## src/rtl/countdown12_timer.sv

```systemverilog
// Loadable, pausable 0..MAX_VAL down-counter with an IDLE/RUN/DONE sequencer and a one-cycle borrow pulse.
// Define AUTO_RELOAD_EN to restart from the last loaded value on expiry instead of stopping in DONE.
module countdown12_timer #(
    parameter int WIDTH   = 4,
    parameter int MAX_VAL = 12
) (
    input  logic             clk,
    input  logic             rst,
    input  logic             load,
    input  logic [WIDTH-1:0] load_val,
    input  logic             start,
    input  logic             pause,
    input  logic             tick,
    output logic [WIDTH-1:0] cnt,
    output logic             busy,
    output logic             done,
    output logic             borrow
);

    localparam logic [WIDTH-1:0] MAX_VEC = WIDTH'(MAX_VAL);
    localparam logic [WIDTH-1:0] ONE_VEC = WIDTH'(1);

    typedef enum logic [1:0] {
        ST_IDLE = 2'd0,
        ST_RUN  = 2'd1,
        ST_DONE = 2'd2
    } state_t;

    state_t           state_reg, state_next;
    logic [WIDTH-1:0] cnt_reg, cnt_next;
    logic             borrow_reg, borrow_next;
    logic [WIDTH-1:0] load_clamped;
    logic             load_over;
`ifdef AUTO_RELOAD_EN
    logic [WIDTH-1:0] reload_reg, reload_next;
`endif

    // Out-of-range presets saturate to MAX_VAL so cnt can never leave 0..MAX_VAL.
    assign load_over = (load_val > MAX_VEC);

    generate
        for (genvar gi = 0; gi < WIDTH; gi++) begin : g_clamp
            assign load_clamped[gi] = load_over ? MAX_VEC[gi] : load_val[gi];
        end
    endgenerate

    always_ff @(posedge clk) begin
        if (rst) begin
            state_reg  <= ST_IDLE;
            cnt_reg    <= '0;
            borrow_reg <= 1'b0;
`ifdef AUTO_RELOAD_EN
            reload_reg <= '0;
`endif
        end else begin
            state_reg  <= state_next;
            cnt_reg    <= cnt_next;
            borrow_reg <= borrow_next;
`ifdef AUTO_RELOAD_EN
            reload_reg <= reload_next;
`endif
        end
    end

    always_comb begin
        state_next  = state_reg;
        cnt_next    = cnt_reg;
        borrow_next = 1'b0;
`ifdef AUTO_RELOAD_EN
        reload_next = reload_reg;
`endif
        if (load) begin
            cnt_next   = load_clamped;
            state_next = ST_IDLE;
`ifdef AUTO_RELOAD_EN
            reload_next = load_clamped;
`endif
        end else begin
            case (state_reg)
                ST_IDLE: begin
                    if (start && (cnt_reg != '0)) begin
                        state_next = ST_RUN;
                    end
                end
                ST_RUN: begin
                    if (tick && !pause) begin
                        if (cnt_reg > ONE_VEC) begin
                            cnt_next = cnt_reg - ONE_VEC;
                        end else if (cnt_reg == ONE_VEC) begin
                            borrow_next = 1'b1;
`ifdef AUTO_RELOAD_EN
                            // A zero reload value would spin in RUN at 0, so expire normally instead.
                            if (reload_reg != '0) begin
                                cnt_next = reload_reg;
                            end else begin
                                cnt_next   = '0;
                                state_next = ST_DONE;
                            end
`else
                            cnt_next   = '0;
                            state_next = ST_DONE;
`endif
                        end
                    end
                end
                ST_DONE: begin
                    cnt_next = '0;
                end
                default: begin
                    state_next = ST_IDLE;
                    cnt_next   = '0;
                end
            endcase
        end
    end

    always_comb begin
        cnt    = cnt_reg;
        busy   = (state_reg == ST_RUN);
        done   = (state_reg == ST_DONE);
        borrow = borrow_reg;
    end

endmodule

```

## config.mk

```make
export PLATFORM = ihp-sg13g2
export DESIGN_NAME = countdown12_timer
export DESIGN_NICKNAME = d
export VERILOG_FILES = /design/src/rtl/countdown12_timer.sv
export SDC_FILE = /design/constraint.sdc
export NUM_CORES = 1
export LEC_CHECK = 0
export ABC_AREA = 1
export BUFFER_PORTS_ARGS = -buffer_cell sg13g2_buf_2
export CAP_MARGIN = 30
export CORE_AREA = 24 24 87 90
export CTS_BUF_LIST = sg13g2_buf_2 sg13g2_buf_4 sg13g2_buf_8
export CTS_CLUSTER_DIAMETER = 150
export DETAILED_ROUTE_END_ITERATION = 8
export DIE_AREA = 0 0 111 114
export PLACE_DENSITY = 0.42
export SLEW_MARGIN = 20
export SYNTH_ARGS = -nofsm -noshare
export SYNTH_HDL_FRONTEND = slang
export SYNTH_SLANG_ARGS = --single-unit
```

## constraint.sdc

```tcl
create_clock -name clk -period 0.8 [get_ports clk]
set_clock_uncertainty 0.05 [all_clocks]
set_input_delay 0.12 -clock clk [delete_from_list [all_inputs] [get_ports clk]]
set_output_delay 0.12 -clock clk [all_outputs]
set_load 0.01 [all_outputs]
```

[After elaboration in Yosys (flattened, before gate mapping)]
Cells that the tools add are included.
Storage, ports and cells
  register bits after elaboration: 7
  bits in latches: 0
  bits in writable memories: 0
  bits in read-only memories: 0
  memories: 0
Cells by class
  $add $sub $neg: 1
  multipliers: 0
  divide/modulo/power cells: 0
  $lt $le $gt $ge: 2
  equal/unequal tests: 10
  shift-type cells: 0
  mux-type cells: 15
  bitwise gates (word level): 3
  reductions and logical operators: 9
Operators by type and width (count)
  4-bit 2-to-1 mux: 4
  2-bit 2-to-1 mux: 4
  4-bit one-hot mux with 2 select lines: 1
  2-bit != test (second input constant): 3
  2-bit one-hot mux with 3 select lines: 1
  1-bit 2-to-1 mux: 5
  5-bit AND reduction: 1
  5-bit OR reduction: 1
  4-bit by 1-bit equality test with 1-bit output (second input constant): 1
  4-bit by 1-bit > comparator with 1-bit output (second input constant): 1
  4-bit > comparator (second input constant): 1
  2-bit by 1-bit != test with 1-bit output (second input constant): 2
  4-bit by 2-bit != test with 1-bit output (second input constant): 1
  4-bit nonzero test: 1
  4-bit by 1-bit subtractor with 4-bit output (second input constant): 1
  3-bit by 2-bit != test with 1-bit output (second input constant): 1
  1-bit inverter: 3
  3-bit AND reduction: 1
  2-bit by 1-bit equality test with 1-bit output (second input constant): 1
  2-bit equality test (second input constant): 1
  1-bit logical AND: 2
  2-bit logical NOT: 1
  2-bit OR reduction: 1
  1-bit logical NOT: 1

[Logic depth before layout (Yosys ltp)]
Gate-level depths: netlist of run 1.
  depth in word-level cells: 6
  depth in mapped cells: 7
  depth with buffers taken out: 7

[Worst setup path after synthesis of run 1]
OpenSTA, ideal clock, no wires.
  kind: register to register
  start point: register cnt_reg[0] (netlist: cnt[0])
  end point: register cnt_reg[0] (netlist: cnt[0])
  arrival: 0.668 ns
  required time: 0.626 ns
  setup slack: -0.042 ns
  stages on the path, launching flop included: 7
  buffers on the path: 0
  path through: dfrbpq_1 nor2_2 nand2_2 nand2_2 nand2_2 and2_1 a21oi_1
Between the ends
  longest elaborated chain between the ends: 5
  elaborated cells between the ends (all ways): 9
Ends and longest elaborated chain
  start, declared: RTL line 30  | logic [WIDTH-1:0] cnt_reg, cnt_next;
  start signal, assigned: RTL line 57  | cnt_reg <= cnt_next;
  4-bit by 1-bit subtractor with 4-bit output or 4-bit by 1-bit > comparator with 1-bit output (tied branches): RTL line 88, 87
  4-bit 2-to-1 mux: RTL line 87  | if (cnt_reg > ONE_VEC) begin
  4-bit 2-to-1 mux: RTL line 86  | if (tick && !pause) begin
  4-bit one-hot mux with 2 select lines: RTL line 79  | case (state_reg)
  4-bit 2-to-1 mux: RTL line 72  | if (load) begin
Several ways; a longest one is shown, not always the timed one. The select of a mux whose other input is x is not followed.
A chain may end at the register's enable or synchronous reset.

[Worst setup path in the final report of run 1]
  start point: register state_reg[0]
  end point: output busy
Between the ends
  longest elaborated chain between the ends: 1
Ends and longest elaborated chain
  start, declared: RTL line 29  | state_t state_reg, state_next;
  start signal, assigned: RTL line 56  | state_reg <= state_next;
  2-bit by 1-bit equality test with 1-bit output: RTL line 119  | busy = (state_reg == ST_RUN);
  end, declared: RTL line 15  | output logic busy,
Every way passes these cells.

==> results of run 1 <==
final cells by class:
cell class | count | share of cell area
Clock buffer | 3 | 0.0206
Clock inverter | 1 | 0.00412
Inverter | 8 | 0.0357
Multi-Input combinational cell | 55 | 0.404
Sequential cell | 7 | 0.268
Tie cell | 7 | 0.0385
Timing Repair Buffer | 33 | 0.229
repair_timing:
| item | in CTS | in global routing |
|---|---|---|
| setup endpoints to repair | 9 | 11 |
| pin swaps | 5 | 7 |
| gates resized for setup | 5 | 10 |
| setup buffers | 2 | 1 |
worst register-to-register path: stages, from the launching register on:
cell	delay (ps)
dfrbpq_2	210
nor3_2	110
nand3_1	160
buf_1	110
nor4_2	80
cell usage in the layout (no fill, tap or decap), types with 6 or more instances in the layout:
cell,instances
o21ai_1,6
tiehi,7
inv_1,7
nor2_2,6
dfrbpq_2,6
nor2_1,6
nand3_1,6
nand2_2,6
buf_2,25
buf_1,9
nand2_1,11
final timing paths:
check                        endpoint  cells past startpoint  slack, ps                 startpoint
setup / recovery                 busy                      5        -50  state_reg[0]$_SDFFE_PP0P_
hold / removal    cnt[3]$_SDFFE_PP0P_                      2         60                        rst
setup reg to reg    borrow$_SDFF_PP0_                      4        -50        cnt[1]$_SDFFE_PP0P_
hold reg to reg     borrow$_SDFF_PP0_                      2        340  state_reg[1]$_SDFFE_PP0P_
metal layers:
metal | up-vias | wire, um | part of all wire
Metal2 | 248 | 920 | 0.44
Metal3 | 8 | 1150 | 0.55
Metal5 | - | 0 | 0
Metal1 | 310 | - | -
Metal4 | 0 | 32 | 0.015
power breakdown:
part / switching (mW) / total [mW] / internal, mW
Sequential: 0.0117 / 0.512 / 0.500
Clock: 0.0856 / 0.164 / 0.0779
Combinational: 0.0939 / 0.185 / 0.0908
through the flow:
stage | TNS, ps | setup slack [ps]
2_1_floorplan | -1.70 | -1.70
3_3_place_gp | -229 | -52.6
3_5_place_dp | -150 | -40.5
4_1_cts | -333 | -67.7
5_1_grt | -910 | -118
6_report | -240 | -50.8
cells by family after synthesis:
family,Yosys count,synth area share
DFF,7,0.380
other,1,0.00803
xor gates and xnor gates,1,0.0161
and+or+nand+nor,45,0.444
AOI/OAI and AO/OA,9,0.102
buffers and inverters,8,0.0502
==> results_dict.tcl, run 1 <==
set metrics [dict create \
    min_period_ps 851 \
    final_cell_area_um2 1320 \
    grt_pass1_vias 596 \
    antenna_found_initial 0 \
    wirelength_um 2110 \
    synthFlopType "dfrbpq_1" \
    grt_pass1_wl_um 3520 \
    ys_ff_latch 7 \
    dp_cells 107 \
    path_buf_inv 4 \
    setup_ws_ps -50.8 \
    h-tree-depth 1 \
    max_freq_mhz 1180 \
    postRouteAntennaNets 0 \
    n_fill_cell 271 \
    vias 566 \
    die_area_um2 12700 \
    area_growth_pct 46.2 \
    clockRootBuffer "buf_2" \
    synth_seq_area_share 0.380 \
    die-width_um 111 \
    worst_pin_slew_ps 140 \
    finalHoldViolCount 0 \
    synth_top_area_frac 0.380 \
    period_share 1.06 \
    detail_route.first_pass.iterations 4 \
    drt_iter0_markers 33 \
    ir_worst_vdd_uv 2280 \
    fp-row-count 16 \
    seq_area_um2 354 \
    worst_setup_path_start_kind "flip-flop" \
    ioPinCount 17 \
    grt_max_degree 8 \
    diodes 0 \
    status "finished with violations" \
    nWellTaps 0 \
    synth_area_leader_cell "dfrbpq_1" \
    port_buffers 16 \
    power_mw 0.860 \
    multi_input_area_um2 533 \
    place_area_um2 1210 \
    drcViolationCount 0 \
    grtUsageTotal 0.0259 \
    syn_inst 71 \
    rsz0062_at_grt "true" \
    fin_cells 114 \
    vias_per_cell 4.96 \
    violations "setup timing" \
    synth_common_cells "nand2_1, nor2_1, dfrbpq_1, inv_1" \
    slowest_stage "dfrbpq_2" \
    clock_path_buffers 2 \
    slowest_delay_ps 210 \
    yosysWarnings 1 \
    synth.top_cells.by_area "dfrbpq_1, nand2_1, nand2_2" \
    final_nets 125 \
    leakage_nw 159 \
    finalMaxSlewViolations 0 \
    syn_area_um2 904 \
    crit_type "reg2out" \
    grtUsagemetal4 0 \
    die_y_um 114 \
    clock_latency_ps 150 \
    synth_cell_type_count 19 \
    hold_buffers 0 \
    drive_gt1_frac 0.465 \
    place_hpwl_um 1800 \
    cp_cell_sequence "buf_2, buf_8, inv_2, nor2_2, buf_2" \
    drv_fanout 0 \
    grt_use_metal3 0.0509 \
    drv_cap 0 \
    yosysMostFrequentCell "nand2_1" \
    holdWs_ps 59.5 \
    final_util 0.347 \
    grtUsagemetal2 0.0524 \
    path_clk_slew_ps 50 \
    cp-end-kind "output port" \
    largest_reg_flops 4 \
    cts_tree "done" \
    start_util 0.238 \
    synth_area_per_cell_um2 12.7 \
    hold_class "in2reg" \
    numCtsBuffers 3 \
    p_per_area_nw_per_um2 651 \
    crit_path_max_fanout 4 \
    cp_top_family "buffers and inverters" \
    routabilityCongestion 0.500 \
    slew_headroom 0.944 \
    cp_data_required_time_ps 630 \
    clock_sinks 7 \
    grt-busiest-layer "Metal2" \
    crit_arrival_ps 680 \
    wl_per_cell_um 18.5 \
    crit_top_cell "buf_2" \
    design.core.area_um2 3800 \
    overflow 0 \
    setup_viol_count_final 9 \
]
(Power assumes the default switching activity.)
==> inputs of run 2 (changes only) <==
--- a/config.mk
+++ b/config.mk
@@ -11,6 +11,7 @@
 export CORE_AREA = 24 24 87 90
 export CTS_BUF_LIST = sg13g2_buf_2 sg13g2_buf_4 sg13g2_buf_8
 export CTS_CLUSTER_DIAMETER = 150
+export CTS_CLUSTER_SIZE = 5
 export DETAILED_ROUTE_END_ITERATION = 8
 export DIE_AREA = 0 0 111 114
 export PLACE_DENSITY = 0.42
==> constraint.sdc (replaced) <==
create_clock -name clk -period 0.8 [get_ports clk]
set_clock_uncertainty 0.05 [all_clocks]
set_input_delay 0.12 -clock clk [delete_from_list [all_inputs] [get_ports clk]]
set_output_delay 0.12 -clock clk [all_outputs]
set_load 0.02 [all_outputs]
==> run 2 against run 1 <==
Against the previous run:
- the flow still finishes with violations (setup timing)
- first-iteration DRC count is the same
- non-clock buffer count rose by 2
- clock-buffer cell count did not move
- hold slack barely moved
- final cell count up 1.8%
- total power up 6.0%
- final area up 11%
- register-to-register slack worse by 30 ps
- critical path type is now reg2reg
- highest routed layer is now Metal3
==> results_dict.tcl, run 2 (synthesized netlist as in run 1, its figures left out) <==
set metrics [dict create \
    status "finished with violations" \
    violations "setup timing" \
    ioPinCount 17 \
    largest_reg_flops 4 \
    clockRootBuffer "buf_2" \
    final_cell_area_um2 1460 \
    grtUsageTotal 0.0253 \
    rsz0062_at_grt "true" \
    crit_path_max_fanout 3 \
    postRouteAntennaNets 0 \
    nWellTaps 0 \
    ir_worst_vdd_uv 4690 \
    crit_arrival_ps 870 \
    drv_cap 0 \
    cts_tree "done" \
    grt_pass1_wl_um 3360 \
    min_period_ps 883 \
    wirelength_um 2220 \
    hold_buffers 0 \
    clock_path_buffers 2 \
    overflow 0 \
    path_clk_slew_ps 60 \
    final_common_cell "buf_2" \
    cp-end-kind "flip-flop" \
    worst_pin_slew_ps 124 \
    place_area_um2 1220 \
    dp_slack_ps -89.3 \
    antenna_found_initial 0 \
    hold_class "in2reg" \
    cp_data_required_time_ps 790 \
    period_share 1.10 \
    max_freq_mhz 1130 \
    vias 532 \
    final_util 0.384 \
    h-tree-depth 1 \
    worst_setup_path_start_kind "flip-flop" \
    area_growth_pct 61.6 \
    holdWs_ps 59.2 \
    dr_wl_metal4_um 0 \
    drive_gt1_frac 0.509 \
    layout_common_cells "buf_2, nand2_2, buf_1" \
    clock_sinks 7 \
    diodes 0 \
    wl_per_cell_um 19.1 \
    drcViolationCount 0 \
    top_layer "Metal3" \
    grt_max_degree 8 \
    worstRegToRegCells 8 \
    setup_viol_count_final 9 \
    die-width_um 111 \
    drt_iter0_markers 33 \
    grt_pass1_vias 577 \
    start_util 0.238 \
    metal3_length_um 1080 \
    final_nets 127 \
    finalMaxSlewViolations 0 \
    detail_route.first_pass.iterations 4 \
    p_per_area_nw_per_um2 624 \
    crit_type "reg2reg" \
    drt-metal2-wl_um 1140 \
    routabilityCongestion 0.483 \
    drv_fanout 0 \
    place_hpwl_um 1780 \
    port_buffers 16 \
    leakage_nw 155 \
    design.core.area_um2 3800 \
    die_y_um 114 \
    hold_depth 2 \
    setup_ws_ps -83.0 \
    finalHoldViolCount 0 \
    clock_latency_ps 160 \
    slew_headroom 0.950 \
    vias_per_cell 4.59 \
    numCtsBuffers 3 \
    die_area_um2 12700 \
    fp-row-count 16 \
]
-- run 2: cell count changes in the layout (fill, tap and decap cells not counted), sizes merged --
| cell | delta |
|---|---|
| buf | +2 |
-- run 2: timing repair --
item,CTS,global route
gates resized for setup,13,14
endpoints found under the hold margin,0,0
pin swaps,16,7
setup endpoints to repair,9,12
setup buffers,4,1
-- run 2: cell type report --
cell class | count | area [um2]
tie | 7 | 50.8
inverter | 8 | 52.6
clock inverter | 1 | 5.44
fill | 255 | 2340
timing repair buffer | 35 | 423
multi-input combinational | 55 | 548
sequential | 7 | 354
clock buffer | 3 | 27.2
-- run 2: layer usage --
metal | vias up | track usage
Metal1 | 317 | -
Metal2 | 215 | 0.0575
Metal3 | 0 | 0.0452
Metal4 | 0 | 0
Metal5 | - | 0
-- run 2: final timing paths --
path / startpoint / to / slack (ps)
worst max-delay path: state_reg[0]$_SDFFE_PP0P_ / state_reg[0]$_SDFFE_PP0P_ / -80
worst max register to register: state_reg[0]$_SDFFE_PP0P_ / state_reg[0]$_SDFFE_PP0P_ / -80
worst min-delay path: rst / cnt[3]$_SDFFE_PP0P_ / 60
worst min register to register: state_reg[1]$_SDFFE_PP0P_ / borrow$_SDFF_PP0_ / 360
-- run 2: metrics by stage --
| stage | power, mW | TNS (ps) | std cells |
|---|---|---|---|
| 3_5_place_dp | 0.697 | -435 | 107 |
| 2_1_floorplan | 0.615 | -58.9 | 77 |
| 4_1_cts | 0.886 | -550 | 115 |
| 5_1_grt | 0.957 | -1040 | 116 |
| 3_3_place_gp | 0.698 | -466 | 107 |
| 6_report | 0.912 | -452 | 116 |
-- run 2: where the power goes --
group / switching, mW / total, mW / internal [mW]
Sequential: 0.0129 / 0.513 / 0.500
Clock: 0.0926 / 0.171 / 0.0781
Combinational: 0.109 / 0.228 / 0.120
Total: 0.214 / 0.912 / 0.698
-- run 2: worst max-delay path, stage by stage, from the launching register on --
cell	delay (ps)
dfrbpq_2	210
buf_2	90
buf_1	70
nand2_2	40
inv_2	30
a21oi_2	80
nand2_2	70
nand2b_1	40
nor2b_2	90
